This run uses the ASAP7 PDK with modified .lib files. The gates' delay, capacitance and power values were changed, so the results differ from those of the original ASAP7. The other PDK files (.lef, .gds, wire RC) are unchanged.

<file path="config.mk">
export PLATFORM = asap7
export DESIGN_NAME = mem_arbiter_flat
export DESIGN_NICKNAME = d
export VERILOG_FILES = /design/src/rtl/mem_arbiter_if.sv /design/src/rtl/mem_arbiter.sv /design/src/flat_wrapper.sv
export SDC_FILE = /design/constraint.sdc
export NUM_CORES = 1
export LEC_CHECK = 0
export ABC_AREA = 1
export BUFFER_PORTS_ARGS = -buffer_cell BUFx2_ASAP7_75t_R
export CORE_MARGIN = 0.75
export CORE_UTILIZATION = 56
export CORNER = TC
export DETAILED_ROUTE_END_ITERATION = 8
export GPL_ROUTABILITY_DRIVEN = 0
export PLACE_DENSITY = 0.84
export REMOVE_ABC_BUFFERS = 1
export SLEW_MARGIN = 20
export SYNTH_ARGS = -nofsm -noshare
export SYNTH_HDL_FRONTEND = slang
export SYNTH_SLANG_ARGS = --single-unit
export TC_NLDM_LIB_FILES = /design/modified/asap7sc7p5t_AO_RVT_TT_nldm_211120.lib /design/modified/asap7sc7p5t_INVBUF_RVT_TT_nldm_220122.lib /design/modified/asap7sc7p5t_OA_RVT_TT_nldm_211120.lib /design/modified/asap7sc7p5t_SIMPLE_RVT_TT_nldm_211120.lib /design/modified/asap7sc7p5t_SEQ_RVT_TT_nldm_220123.lib
</file>
<file path="constraint.sdc">
# times in ps, capacitances in fF
create_clock -name clk -period 390 [get_ports clk]
set_clock_uncertainty 20 [all_clocks]
set_input_delay 19.5 -clock clk [delete_from_list [all_inputs] [get_ports clk]]
set_output_delay 19.5 -clock clk [all_outputs]
set_load 5 [all_outputs]
</file>
<file path="src/rtl/mem_arbiter_if.sv">
//==============================================================================
// Module      : mem_arbiter_if
// Description : Fetch, data and RAM-side signals of the shared-RAM arbiter.
// Revision    : 1.0
//==============================================================================
`default_nettype none

interface mem_arbiter_if;
    logic        iREN;
    logic [31:0] iaddr;
    logic        ihit;
    logic [31:0] iload;
    logic        dREN;
    logic        dWEN;
    logic [31:0] daddr;
    logic [31:0] dstore;
    logic        dhit;
    logic [31:0] dload;
    logic        ramREN;
    logic        ramWEN;
    logic [31:0] ramaddr;
    logic [31:0] ramstore;
    logic [31:0] ramload;
    logic        ram_rdy;
    logic        mem_err;

    modport slave (
        input  iREN, iaddr, dREN, dWEN, daddr, dstore, ramload, ram_rdy,
        output ihit, iload, dhit, dload, ramREN, ramWEN, ramaddr, ramstore, mem_err
    );

    modport master (
        output iREN, iaddr, dREN, dWEN, daddr, dstore, ramload, ram_rdy,
        input  ihit, iload, dhit, dload, ramREN, ramWEN, ramaddr, ramstore, mem_err
    );
endinterface

`default_nettype wire

</file>
<file path="src/rtl/mem_arbiter.sv">
//==============================================================================
// Module      : mem_arbiter
// Description : Shares one single-port RAM between fetch and data, data first,
//               with a per-access timeout that aborts hung RAM accesses.
// Revision    : 1.0
//==============================================================================
`default_nettype none

module mem_arbiter #(
    parameter int unsigned TIMEOUT  = 16,
    parameter logic [31:0] ERR_WORD = 32'hBAD1BAD1
) (
    input  wire logic     clk,
    input  wire logic     rst,
    mem_arbiter_if.slave  bus
);
    localparam int unsigned          CNT_W    = $clog2(TIMEOUT);
    localparam logic [CNT_W-1:0]     CNT_LAST = CNT_W'(TIMEOUT - 1);

    typedef enum logic [1:0] {
        S_IDLE = 2'd0,
        S_IACC = 2'd1,
        S_DACC = 2'd2,
        S_DONE = 2'd3
    } state_t;

    state_t           state_q;
    logic [CNT_W-1:0] cnt_q;
    logic [31:0]      addr_q;
    logic [31:0]      store_q;
    logic             op_wr_q;
    logic             ren_q;
    logic             wen_q;
    logic             ihit_q;
    logic             dhit_q;
    logic [31:0]      iload_q;
    logic [31:0]      dload_q;
    logic             err_q;
    logic [31:0]      w_load;

    // A ready on the final counted cycle still counts as a normal completion.
    assign w_load = bus.ram_rdy ? bus.ramload : ERR_WORD;

    always_ff @(posedge clk) begin
        if (rst) begin
            state_q <= S_IDLE;
            cnt_q   <= '0;
            addr_q  <= '0;
            store_q <= '0;
            op_wr_q <= 1'b0;
            ren_q   <= 1'b0;
            wen_q   <= 1'b0;
            ihit_q  <= 1'b0;
            dhit_q  <= 1'b0;
            iload_q <= '0;
            dload_q <= '0;
            err_q   <= 1'b0;
        end else begin
            case (state_q)
                S_IDLE: begin
                    cnt_q <= '0;
                    if (bus.dREN || bus.dWEN) begin
                        state_q <= S_DACC;
                        addr_q  <= bus.daddr;
                        store_q <= bus.dWEN ? bus.dstore : 32'd0;
                        op_wr_q <= bus.dWEN;
                        ren_q   <= ~bus.dWEN;
                        wen_q   <= bus.dWEN;
                    end else if (bus.iREN) begin
                        state_q <= S_IACC;
                        addr_q  <= bus.iaddr;
                        store_q <= 32'd0;
                        op_wr_q <= 1'b0;
                        ren_q   <= 1'b1;
                        wen_q   <= 1'b0;
                    end
                end
                S_IACC, S_DACC: begin
                    cnt_q <= cnt_q + CNT_W'(1);
                    if (bus.ram_rdy || (cnt_q == CNT_LAST)) begin
                        state_q <= S_DONE;
                        ren_q   <= 1'b0;
                        wen_q   <= 1'b0;
                        if (state_q == S_IACC) begin
                            ihit_q  <= 1'b1;
                            iload_q <= w_load;
                        end else begin
                            dhit_q <= 1'b1;
                            if (!op_wr_q) begin
                                dload_q <= w_load;
                            end
                        end
                        if (!bus.ram_rdy) begin
                            err_q <= 1'b1;
                        end
                    end
                end
                S_DONE: begin
                    ihit_q  <= 1'b0;
                    dhit_q  <= 1'b0;
                    cnt_q   <= '0;
                    state_q <= S_IDLE;
                end
                default: state_q <= S_IDLE;
            endcase
        end
    end

    assign bus.ihit     = ihit_q;
    assign bus.iload    = iload_q;
    assign bus.dhit     = dhit_q;
    assign bus.dload    = dload_q;
    assign bus.ramREN   = ren_q;
    assign bus.ramWEN   = wen_q;
    assign bus.ramaddr  = addr_q;
    assign bus.ramstore = store_q;
    assign bus.mem_err  = err_q;

endmodule

`default_nettype wire
</file>
<file path="src/flat_wrapper.sv">
// flat-port wrapper written by rule: the top's interface ports become plain ports
module mem_arbiter_flat 
#(
    parameter int unsigned TIMEOUT  = 16,
    parameter logic [31:0] ERR_WORD = 32'hBAD1BAD1
)
  (clk, rst, bus_iREN, bus_iaddr, bus_dREN, bus_dWEN, bus_daddr, bus_dstore, bus_ramload, bus_ram_rdy, bus_ihit, bus_iload, bus_dhit, bus_dload, bus_ramREN, bus_ramWEN, bus_ramaddr, bus_ramstore, bus_mem_err);
  mem_arbiter_if bus_i ();
  input  wire logic clk;
  input  wire logic rst;
  input wire logic [$bits(bus_i.iREN)-1:0] bus_iREN;
  input wire logic [$bits(bus_i.iaddr)-1:0] bus_iaddr;
  input wire logic [$bits(bus_i.dREN)-1:0] bus_dREN;
  input wire logic [$bits(bus_i.dWEN)-1:0] bus_dWEN;
  input wire logic [$bits(bus_i.daddr)-1:0] bus_daddr;
  input wire logic [$bits(bus_i.dstore)-1:0] bus_dstore;
  input wire logic [$bits(bus_i.ramload)-1:0] bus_ramload;
  input wire logic [$bits(bus_i.ram_rdy)-1:0] bus_ram_rdy;
  output wire logic [$bits(bus_i.ihit)-1:0] bus_ihit;
  output wire logic [$bits(bus_i.iload)-1:0] bus_iload;
  output wire logic [$bits(bus_i.dhit)-1:0] bus_dhit;
  output wire logic [$bits(bus_i.dload)-1:0] bus_dload;
  output wire logic [$bits(bus_i.ramREN)-1:0] bus_ramREN;
  output wire logic [$bits(bus_i.ramWEN)-1:0] bus_ramWEN;
  output wire logic [$bits(bus_i.ramaddr)-1:0] bus_ramaddr;
  output wire logic [$bits(bus_i.ramstore)-1:0] bus_ramstore;
  output wire logic [$bits(bus_i.mem_err)-1:0] bus_mem_err;
  assign bus_i.iREN = bus_iREN;
  assign bus_i.iaddr = bus_iaddr;
  assign bus_i.dREN = bus_dREN;
  assign bus_i.dWEN = bus_dWEN;
  assign bus_i.daddr = bus_daddr;
  assign bus_i.dstore = bus_dstore;
  assign bus_i.ramload = bus_ramload;
  assign bus_i.ram_rdy = bus_ram_rdy;
  assign bus_ihit = bus_i.ihit;
  assign bus_iload = bus_i.iload;
  assign bus_dhit = bus_i.dhit;
  assign bus_dload = bus_i.dload;
  assign bus_ramREN = bus_i.ramREN;
  assign bus_ramWEN = bus_i.ramWEN;
  assign bus_ramaddr = bus_i.ramaddr;
  assign bus_ramstore = bus_i.ramstore;
  assign bus_mem_err = bus_i.mem_err;
  mem_arbiter #(.TIMEOUT(TIMEOUT), .ERR_WORD(ERR_WORD)) u_core (.clk(clk), .rst(rst), .bus(bus_i));
endmodule
</file>
<file path="asap7_excerpts/config.mk">
# Some lines of asap7/config.mk
# A value set with ?= is a default, which the design's own settings replace.
export DONT_USE_CELLS          = *x1p*_ASAP7* *xp*_ASAP7*
export DONT_USE_CELLS          += SDF* ICG*
export PLACE_DENSITY ?= 0.60
export MIN_ROUTING_LAYER       ?= M2
export MIN_CLK_ROUTING_LAYER   ?= M4
export MAX_ROUTING_LAYER       ?= M7
</file>
<file path="asap7_excerpts/tech.lef">
# Some lines of asap7/lef/asap7_tech_1x_201209.lef
LAYER M1
  TYPE ROUTING ;
  DIRECTION VERTICAL ;
  PITCH 0.036 ;
  WIDTH 0.018 ;
END M1
LAYER M2
  TYPE ROUTING ;
  DIRECTION HORIZONTAL ;
  WIDTH 0.018 ;
  PITCH 0.045 0.036 ;
END M2
LAYER M3
  TYPE ROUTING ;
  DIRECTION VERTICAL ;
  PITCH 0.036 ;
  WIDTH 0.018 ;
END M3
LAYER M4
  TYPE ROUTING ;
  DIRECTION HORIZONTAL ;
  PITCH 0.048 ;
  WIDTH 0.024 ;
END M4
LAYER M5
  TYPE ROUTING ;
  DIRECTION VERTICAL ;
  PITCH 0.048 ;
  WIDTH 0.024 ;
END M5
LAYER M6
  TYPE ROUTING ;
  DIRECTION HORIZONTAL ;
  PITCH 0.064 ;
  WIDTH 0.032 ;
END M6
LAYER M7
  TYPE ROUTING ;
  DIRECTION VERTICAL ;
  PITCH 0.064 ;
  WIDTH 0.032 ;
  TYPE ROUTING ;
  DIRECTION VERTICAL ;
END M7
# Some lines of asap7/lef/asap7sc7p5t_28_R_1x_220121a.lef
SITE asap7sc7p5t
  CLASS CORE ;
  SIZE 0.054 BY 0.270 ;
END asap7sc7p5t
</file>
<file path="asap7_excerpts/setRC.tcl">
# Some lines of asap7/setRC.tcl
# kohm/um and fF/um, for estimates until the routed wires are extracted.
set_layer_rc -layer M2 -resistance 4.62311E-02 -capacitance 1.84542E-01
set_layer_rc -layer M3 -resistance 3.63251E-02 -capacitance 1.53955E-01
set_layer_rc -layer M4 -resistance 2.03083E-02 -capacitance 1.89434E-01
set_layer_rc -layer M5 -resistance 1.93005E-02 -capacitance 1.71593E-01
set_layer_rc -layer M6 -resistance 1.18619E-02 -capacitance 1.76146E-01
set_layer_rc -layer M7 -resistance 1.25311E-02 -capacitance 1.47030E-01
set_wire_rc -signal -resistance 3.23151E-02 -capacitance 1.73323E-01
set_wire_rc -clock -resistance 5.13971E-02 -capacitance 1.44549E-01
</file>
<file path="asap7_excerpts/modified/cells.lib">
/* Modified .lib (not the original ASAP7 values) */
/* An excerpt, not the whole library; the values are the modified ones that the flow read. Cells:
   for some kinds of gate, the type with the most instances after synthesis. Some cells of the worst
   setup path after synthesis are included. Delay tables are given for some arcs of that path, cut
   to the rows and columns near its slews and loads. Further tables are examples, with their first
   few index points only. All files have the units and conditions of the first. Other cells,
   attributes and tables are omitted. */
/* /design/modified/asap7sc7p5t_AO_RVT_TT_nldm_211120.lib (modified) */
library (asap7sc7p5t_AO_RVT_TT_nldm_211120) {
  delay_model : table_lookup;
  capacitive_load_unit (1,ff);
  leakage_power_unit : "1pW";
  time_unit : "1ps";
  voltage_unit : "1V";
  nom_voltage : 0.7;
  lu_table_template (delay_template_7x7_x1) {
    variable_1 : input_net_transition;
    variable_2 : total_output_net_capacitance;
  }
  cell (AO21x1_ASAP7_75t_R) {
    area : 0.08748;
    leakage_power () {
      value : 94.6397;
    }
    pin (Y) {
      direction : output;
      function : "(A1 * A2) + (B)";
      timing () {
        related_pin : "A1";
        timing_sense : positive_unate;
        timing_type : combinational;
        cell_rise (delay_template_7x7_x1) {
          index_1 ("5, 10");
          index_2 ("0.72, 1.44, 2.88");
          values ( \
            "15.4822, 18.521, 24.0427", \
            "16.511, 19.5483, 25.0649" \
          );
        }
      }
    }
    pin (A1) {
      direction : input;
      capacitance : 0.644989;
    }
    pin (A2) {
      direction : input;
      capacitance : 0.661223;
    }
    pin (B) {
      direction : input;
      capacitance : 0.662055;
    }
  }
}
/* /design/modified/asap7sc7p5t_INVBUF_RVT_TT_nldm_220122.lib (modified) */
library (asap7sc7p5t_INVBUF_RVT_TT_nldm_211120) {
  lu_table_template (delay_template_7x7_x1) {
    variable_1 : input_net_transition;
    variable_2 : total_output_net_capacitance;
  }
  cell (BUFx12f_ASAP7_75t_R) {
    area : 0.26244;
    pin (Y) {
      direction : output;
      function : "A";
      timing () {
        related_pin : "A";
        timing_sense : positive_unate;
        timing_type : combinational;
        cell_rise (delay_template_7x7_x1) {
          index_1 ("20, 40, 80");
          index_2 ("5.76, 11.52");
          values ( \
            "16.963, 19.1248", \
            "21.0521, 23.27", \
            "26.6724, 28.9829" \
          );
        }
      }
    }
    pin (A) {
      direction : input;
      capacitance : 2.01488;
    }
  }
  cell (BUFx2_ASAP7_75t_R) {
    area : 0.0729;
    leakage_power () {
      value : 54.5704;
    }
    pin (Y) {
      direction : output;
      function : "A";
    }
    pin (A) {
      direction : input;
      capacitance : 0.45948;
    }
  }
  cell (INVx1_ASAP7_75t_R) {
    area : 0.04374;
    leakage_power () {
      value : 23.0215;
    }
    pin (Y) {
      direction : output;
      function : "!A";
    }
    pin (A) {
      direction : input;
      capacitance : 0.681921;
    }
  }
  cell (INVx2_ASAP7_75t_R) {
    area : 0.05832;
    pin (Y) {
      direction : output;
      function : "!A";
      timing () {
        related_pin : "A";
        timing_sense : negative_unate;
        timing_type : combinational;
        cell_rise (delay_template_7x7_x1) {
          index_1 ("10, 20, 40");
          index_2 ("2.88, 5.76");
          values ( \
            "11.8586, 17.9572", \
            "15.7084, 22.0273", \
            "21.2885, 29.4799" \
          );
        }
      }
    }
    pin (A) {
      direction : input;
      capacitance : 1.31209;
    }
  }
}
/* /design/modified/asap7sc7p5t_OA_RVT_TT_nldm_211120.lib (modified) */
library (asap7sc7p5t_OA_RVT_TT_nldm_211120) {
  lu_table_template (delay_template_7x7_x1) {
    variable_1 : input_net_transition;
    variable_2 : total_output_net_capacitance;
  }
  power_lut_template (power_template_7x7_x1) {
    variable_1 : input_transition_time;
    variable_2 : total_output_net_capacitance;
  }
  cell (OA21x2_ASAP7_75t_R) {
    area : 0.10206;
    leakage_power () {
      value : 74.6852;
    }
    pin (Y) {
      direction : output;
      function : "(A1 * B) + (A2 * B)";
      internal_power () {
        related_pin : "B";
        when : "(!A1 * A2)";
        rise_power (power_template_7x7_x1) {
          index_1 ("5, 10");
          index_2 ("1.44, 2.88");
          values ( \
            "0.24715, 0.259093", \
            "0.241881, 0.253464" \
          );
        }
      }
    }
    pin (A1) {
      direction : input;
      capacitance : 0.604606;
    }
    pin (A2) {
      direction : input;
      capacitance : 0.637531;
    }
    pin (B) {
      direction : input;
      capacitance : 0.624193;
    }
  }
  cell (OAI21x1_ASAP7_75t_R) {
    area : 0.11664;
    pin (Y) {
      direction : output;
      function : "(!A1 * !A2) + (!B)";
      timing () {
        related_pin : "A2";
        timing_sense : negative_unate;
        timing_type : combinational;
        cell_fall (delay_template_7x7_x1) {
          index_1 ("5, 10, 20");
          index_2 ("0.72, 1.44, 2.88, 5.76");
          values ( \
            "4.842, 6.11671, 8.6354, 13.6328", \
            "5.58173, 6.86732, 9.39955, 14.4031", \
            "6.78265, 8.23384, 10.89, 15.8931" \
          );
        }
      }
    }
    pin (A1) {
      direction : input;
      capacitance : 1.21252;
    }
    pin (A2) {
      direction : input;
      capacitance : 1.03822;
    }
    pin (B) {
      direction : input;
      capacitance : 1.36325;
    }
  }
}
/* /design/modified/asap7sc7p5t_SIMPLE_RVT_TT_nldm_211120.lib (modified) */
library (asap7sc7p5t_SIMPLE_RVT_TT_nldm_211120) {
  lu_table_template (delay_template_7x7_x1) {
    variable_1 : input_net_transition;
    variable_2 : total_output_net_capacitance;
  }
  power_lut_template (power_template_7x7_x1) {
    variable_1 : input_transition_time;
    variable_2 : total_output_net_capacitance;
  }
  cell (AND3x1_ASAP7_75t_R) {
    area : 0.08748;
    leakage_power () {
      value : 56.4256;
    }
    pin (Y) {
      direction : output;
      function : "(A * B * C)";
      timing () {
        related_pin : "A";
        timing_sense : positive_unate;
        timing_type : combinational;
        cell_rise (delay_template_7x7_x1) {
          index_1 ("5, 10, 20");
          index_2 ("0.72, 1.44, 2.88");
          values ( \
            "19.0558, 22.3465, 27.9742", \
            "20.1831, 23.515, 29.078", \
            "22.6766, 25.9127, 31.5305" \
          );
        }
      }
    }
    pin (A) {
      direction : input;
      capacitance : 0.513087;
    }
    pin (B) {
      direction : input;
      capacitance : 0.481123;
    }
    pin (C) {
      direction : input;
      capacitance : 0.480492;
    }
  }
  cell (NAND2x1_ASAP7_75t_R) {
    area : 0.08748;
    leakage_power () {
      value : 52.0042;
    }
    pin (Y) {
      direction : output;
      function : "(!A) + (!B)";
      timing () {
        related_pin : "B";
        timing_sense : negative_unate;
        timing_type : combinational;
        cell_rise (delay_template_7x7_x1) {
          index_1 ("20, 40, 80");
          index_2 ("1.44, 2.88");
          values ( \
            "13.7595, 18.5742", \
            "18.4601, 24.5067", \
            "25.1711, 33.3625" \
          );
        }
      }
    }
    pin (A) {
      direction : input;
      capacitance : 0.831754;
    }
    pin (B) {
      direction : input;
      capacitance : 0.831878;
    }
  }
  cell (NOR2x1_ASAP7_75t_R) {
    area : 0.08748;
    leakage_power () {
      value : 56.6233;
    }
    pin (Y) {
      direction : output;
      function : "(!A * !B)";
      internal_power () {
        related_pin : "B";
        rise_power (power_template_7x7_x1) {
          index_1 ("5, 10, 20");
          index_2 ("0.72, 1.44");
          values ( \
            "0.234923, 0.239528", \
            "0.227475, 0.23456", \
            "0.222362, 0.226136" \
          );
        }
      }
    }
    pin (A) {
      direction : input;
      capacitance : 0.871183;
    }
    pin (B) {
      direction : input;
      capacitance : 0.884947;
    }
  }
  cell (NOR2x2_ASAP7_75t_R) {
    area : 0.1458;
    pin (Y) {
      direction : output;
      function : "(!A * !B)";
      timing () {
        related_pin : "B";
        timing_sense : negative_unate;
        timing_type : combinational;
        cell_fall (delay_template_7x7_x1) {
          index_1 ("10, 20, 40");
          index_2 ("2.88, 5.76");
          values ( \
            "8.02442, 11.3853", \
            "10.312, 13.8115", \
            "13.6216, 18.1765" \
          );
        }
      }
    }
    pin (A) {
      direction : input;
      capacitance : 1.67979;
    }
    pin (B) {
      direction : input;
      capacitance : 1.78422;
    }
  }
  cell (OR2x2_ASAP7_75t_R) {
    area : 0.08748;
    leakage_power () {
      value : 112.639;
    }
    pin (Y) {
      direction : output;
      function : "(A) + (B)";
      timing () {
        related_pin : "A";
        timing_sense : positive_unate;
        timing_type : combinational;
        cell_rise (delay_template_7x7_x1) {
          index_1 ("5, 10, 20");
          index_2 ("1.44, 2.88, 5.76");
          values ( \
            "16.0735, 19.0044, 24.2474", \
            "17.6061, 20.5508, 25.7962", \
            "20.5315, 23.4382, 28.6814" \
          );
        }
      }
    }
    pin (A) {
      direction : input;
      capacitance : 0.430709;
    }
    pin (B) {
      direction : input;
      capacitance : 0.442649;
    }
  }
}
/* /design/modified/asap7sc7p5t_SEQ_RVT_TT_nldm_220123.lib (modified) */
library (asap7sc7p5t_SEQ_RVT_TT_nldm_220123) {
  lu_table_template (delay_template_7x7) {
    variable_1 : input_net_transition;
    variable_2 : total_output_net_capacitance;
  }
  power_lut_template (passive_power_template_7x1) {
    variable_1 : input_transition_time;
  }
  cell (DFFHQNx1_ASAP7_75t_R) {
    area : 0.2916;
    leakage_power () {
      value : 85.0027;
    }
    pin (QN) {
      direction : output;
      function : "IQN";
      timing () {
        related_pin : "CLK";
        timing_sense : non_unate;
        timing_type : rising_edge;
        cell_fall (delay_template_7x7) {
          index_1 ("5, 10");
          index_2 ("1.44, 2.88, 5.76");
          values ( \
            "33.4152, 38.9036, 47.105", \
            "34.5619, 40.0508, 48.2525" \
          );
        }
      }
    }
    pin (CLK) {
      direction : input;
      capacitance : 0.441504;
      internal_power () {
        when : "(!D * !QN)";
        fall_power (passive_power_template_7x1) {
          index_1 ("5, 10, 20");
          values ( \
            "0.504977, 0.501956, 0.496765" \
          );
        }
      }
    }
    pin (D) {
      direction : input;
      capacitance : 0.519704;
    }
    ff (IQN,IQNN) {
      clocked_on : "CLK";
      next_state : "!D";
    }
  }
}
</file>
# results with the modified .lib
# Cells and area after synthesis, for the excerpt's cell types

Cells by type:

| cell type        | number | area (sq um) |
|---|---|---|
| INVx1            | 145    | 6.342 |
| DFFHQNx1         | 140    | 40.824 |
| OA21x2           | 132    | 13.472 |
| NOR2x1           | 127    | 11.110 |
| AND3x1           | 50     | 4.374 |
| OAI21x1          | 46     | 5.365 |
| BUFx2            | 38     | 2.770 |
| AO21x1           | 34     | 2.974 |
| NOR2x2           | 24     | 3.499 |
| OR2x2            | 18     | 1.575 |
| NAND2x1          | 9      | 0.787 |
| INVx2            | 4      | 0.233 |
| BUFx12f          | 3      | 0.787 |
| other types (10) | 67     | 6.196 |
| all cells        | 837    | 100.310 |

# Cell delays on the worst setup path before layout

Ideal clock, no wire load.

Kind: flip-flop to flip-flop
Clock arrival at the launching flip-flop: 0.0 ps

Arcs:

| cell type | timing arc | transitions  | input slew (ps) | load capacitance (fF) | arc delay (ps) |
|---|---|---|---|---|---|
| DFFHQNx1  | CLK to QN  | rise to fall | 0.0             | 5.34                  | 44.8 |
| INVx2     | A to Y     | fall to rise | 33.3            | 3.79                  | 21.8 |
| NOR2x2    | B to Y     | rise to fall | 25.8            | 5.48                  | 14.7 |
| NAND2x1   | B to Y     | fall to rise | 20.2            | 1.62                  | 14.4 |
| NOR2x2    | A to Y     | rise to fall | 18.3            | 4.69                  | 13.0 |
| INVx4     | A to Y     | fall to rise | 19.5            | 10.32                 | 20.7 |
| BUFx12f   | A to Y     | rise to rise | 28.0            | 10.38                 | 20.4 |
| OAI21x1   | A2 to Y    | rise to fall | 11.4            | 1.78                  | 7.7 |
| NOR2x2    | B to Y     | fall to rise | 13.9            | 0.52                  | 6.1 |

Arrival: 163.5 ps
Data required time: 361.0 ps
Path slack: 197.5 ps

# results with the modified .lib
==> impl_metrics.yaml <==
status:
  status: "completed"
cts:
  cts_buffers: 17
  clk_pin_slew_ps: 12
  clkLatencyLatePin_ps: 65
  cts.htree.levels: 4
  cts_tree: "done"
  cts_buffer_depth: 2
  cts_sinks: 140
  cts_setup_buffers: 0
  clock-root-buffer: "BUFx4"
finish:
  final_nets: 1540
  diodes: 0
  area_growth_pct: 46.6
  layoutNonFillerInstCount: 1516
  drive_above_1_share: 0.609
logic_synthesis:
  ys_top_cells_by_count: "145 x INVx1, 140 x DFFHQNx1, 132 x OA21x2"
  ys.warnings.count: 1
  syn_area_um2: 100
  synth.distinct_cells: 23
  synth_top_cell_by_area: "DFFHQNx1"
  avgSynthCellArea_um2: 0.120
  yosysSeqAreaShare: 0.407
  yosys_most_used_dff: "DFFHQNx1"
  yosysMostFrequentCell: "INVx1"
  syn_inst: 837
  synth_top_area_frac: 0.407
  synth-seq-cells: 140
  ys_top_cells_by_area: "DFFHQNx1 41%, OA21x2 13%, NOR2x1 11%"
  ys_async_sr_fraction: 0
run:
  cap_violations: 0
power:
  p_sw_mw: 0.746
  power_density_nw_per_um2: 13600
  p_leak_nw: 61.7
  clock_power_share: 0.200
  intPower_mw: 1.26
  ir_drop_mv: 4.72
  comb_power_share: 0.507
  swShare: 0.372
  power_frac_seq: 0.293
  total_power_mw: 2.00
floorplanning:
  die_x_um: 14.9
  core_area_um2: 176
  die-area_um2: 222
  start_util: 0.568
  rows: 49
  die_h_um: 14.9
  io_pins: 267
detailed_routing:
  num_vias: 9889
  wirelength_um: 3140
  first_pass_iters: 4
  vias_per_cell: 6.52
  first_iter_violations: 192
  post-route-drc-count: 0
  ant_nets: 0
  wl_per_cell_um: 2.07
timing:
  setup_viol: 0
  slew_headroom: 0.364
  fmax_mhz: 3970
  slew_violations: 0
  worst_pin_slew_ps: 203
  fin_crit_sh: 0.645
  fin_tns_setup_ps: 0
  holdWs_ps: 2.14
  min_period_ps: 252
  hold_viol_final: 0
  rsz0062_at_grt: "no"
critical_path:
  cpPeakStageDelay_ps: 51
  cpMaxStageDelayCell: "BUFx3"
  rrSetupSlack_ps: 138
  cp-startpoint: "u_core.state_q[0]$_SDFFE_PP0P_"
  crit_chain: "INVx2 > NOR2x2 > NAND2x1 > NOR2x2 > BUFx3 > NOR2x1 > NOR2x2"
  path_class: "flop to flop"
  r2r_start: "u_core.state_q[0]$_SDFFE_PP0P_"
  cp.arrival_ps: 286
  worstPathRequired_ps: 425
  crit_path_end_kind: "flop"
  crit_top_cell: "NOR2x2"
  crit_path_start_kind: "flop"
  path_max_fanout: 27
place:
  dp.cells: 1157
  port_buffers: 266
  dp.final_hpwl_um: 1540
grt:
  grt_usage: 0.145
  grt_max_degree: 70
  overflow: 0
  grt_pass1_wl_um: 4220
  grt_pass1_vias: 8833
min_path:
  hold_start: "bus_ramload[12]"
  hold_path.class: "input pin to flop"
==> critical path, delay by kind of cell (launching register included) <==
kind / cells / cell delay, ps
buffers and inverters: 2 / 73
AND/OR/NAND/NOR: 5 / 87
flip-flops: 1 / 49
==> path summary, 6_finish.rpt <==
check             cells after the start                                end
hold reg to reg                       2       u_core.bus.ihit$_SDFFE_PP0P_
setup reg to reg                      7  u_core.bus.dload[25]$_SDFFE_PP0P_
hold / removal                        6  u_core.bus.dload[12]$_SDFFE_PP0P_
setup / recovery                      7  u_core.bus.dload[25]$_SDFFE_PP0P_
==> flip-flops by register name (all words and copies together) (netlist names) <==
name and count:
u_core.bus.dload 32, u_core.bus.iload 32, u_core.bus.ramaddr 32, u_core.bus.ramstore 32
u_core.cnt_q 4, u_core.state_q 2, u_core.bus.dhit 1, u_core.bus.ihit 1
u_core.bus.mem_err 1, u_core.bus.ramREN 1, u_core.bus.ramWEN 1, u_core.op_wr_q 1
==> cell type report <==
type                       count  area [um2]
clock buffer                  22        3.78
clock inverter                 9       0.569
sequential                   140        40.8
tap                           98        2.86
inverter                     151        6.81
fill                         633        29.4
multi-input combinational    493        48.0
timing repair buffer         603        44.3
==> logic make-up (layout without fill, tap and decap cells) <==
logic type | after synthesis | in the layout | synth area share
compound gates | 214 | 214 | 0.220
buf+inv | 204 | 785 | 0.115
flops | 140 | 140 | 0.407
simple gates | 279 | 279 | 0.259
==> per-stage QoR <==
stage                     setup slack (ps)  utilization  instance area, um2
final                                  138        0.834                 147
after global routing                   129        0.834                 147
after CTS                              144        0.797                 141
after detailed placement               145        0.673                 119
after global placement                 149        0.673                 119
after floorplan                       -214            -                95.6
==> power groups by stage <==
| stage | combinational, mW | clock, mW | sequential, mW |
|---|---|---|---|
| 2_1_floorplan | 0.702 | 0 | 0.584 |
| 3_3_place_gp | 0.859 | 0 | 0.589 |
| 3_5_place_dp | 0.863 | 0 | 0.590 |
| 4_1_cts | 0.957 | 0.399 | 0.581 |
| 5_1_grt | 1.04 | 0.414 | 0.590 |
| 6_report | 1.02 | 0.401 | 0.586 |
==> timing repair <==
action,CTS,global route
hold endpoints to repair,139,52
setup endpoints to repair,0,0
gates resized for setup,0,0
hold buffers,239,89
==> routing by layer <==
metal,part of all wire,GRT usage,wire [um],up-vias
M1,-,-,-,3724
M2,0.31,0.313,965,4991
M3,0.50,0.293,1580,1009
M4,0.15,0.0648,472,165
M5,0.037,0.0369,117,0
M6,0,0,0,0
M7,0,0,0,-
==> placed cells by master, fill, tap and decap left out, drive strengths merged <==
cell | synthesis | final
AND2 | 47 | 47
OA211 | 1 | 1
DFFHQN | 140 | 140
NAND2 | 9 | 9
AOI21 | 1 | 1
AO21 | 34 | 34
OAI21 | 46 | 46
NOR3 | 2 | 2
OA21 | 132 | 132
AND3 | 50 | 50
BUF | 53 | 625
INV | 151 | 160
OR3 | 2 | 2
OR2 | 18 | 18
NOR2 | 151 | 151
Note: power is estimated with default switching activity, not from simulation.
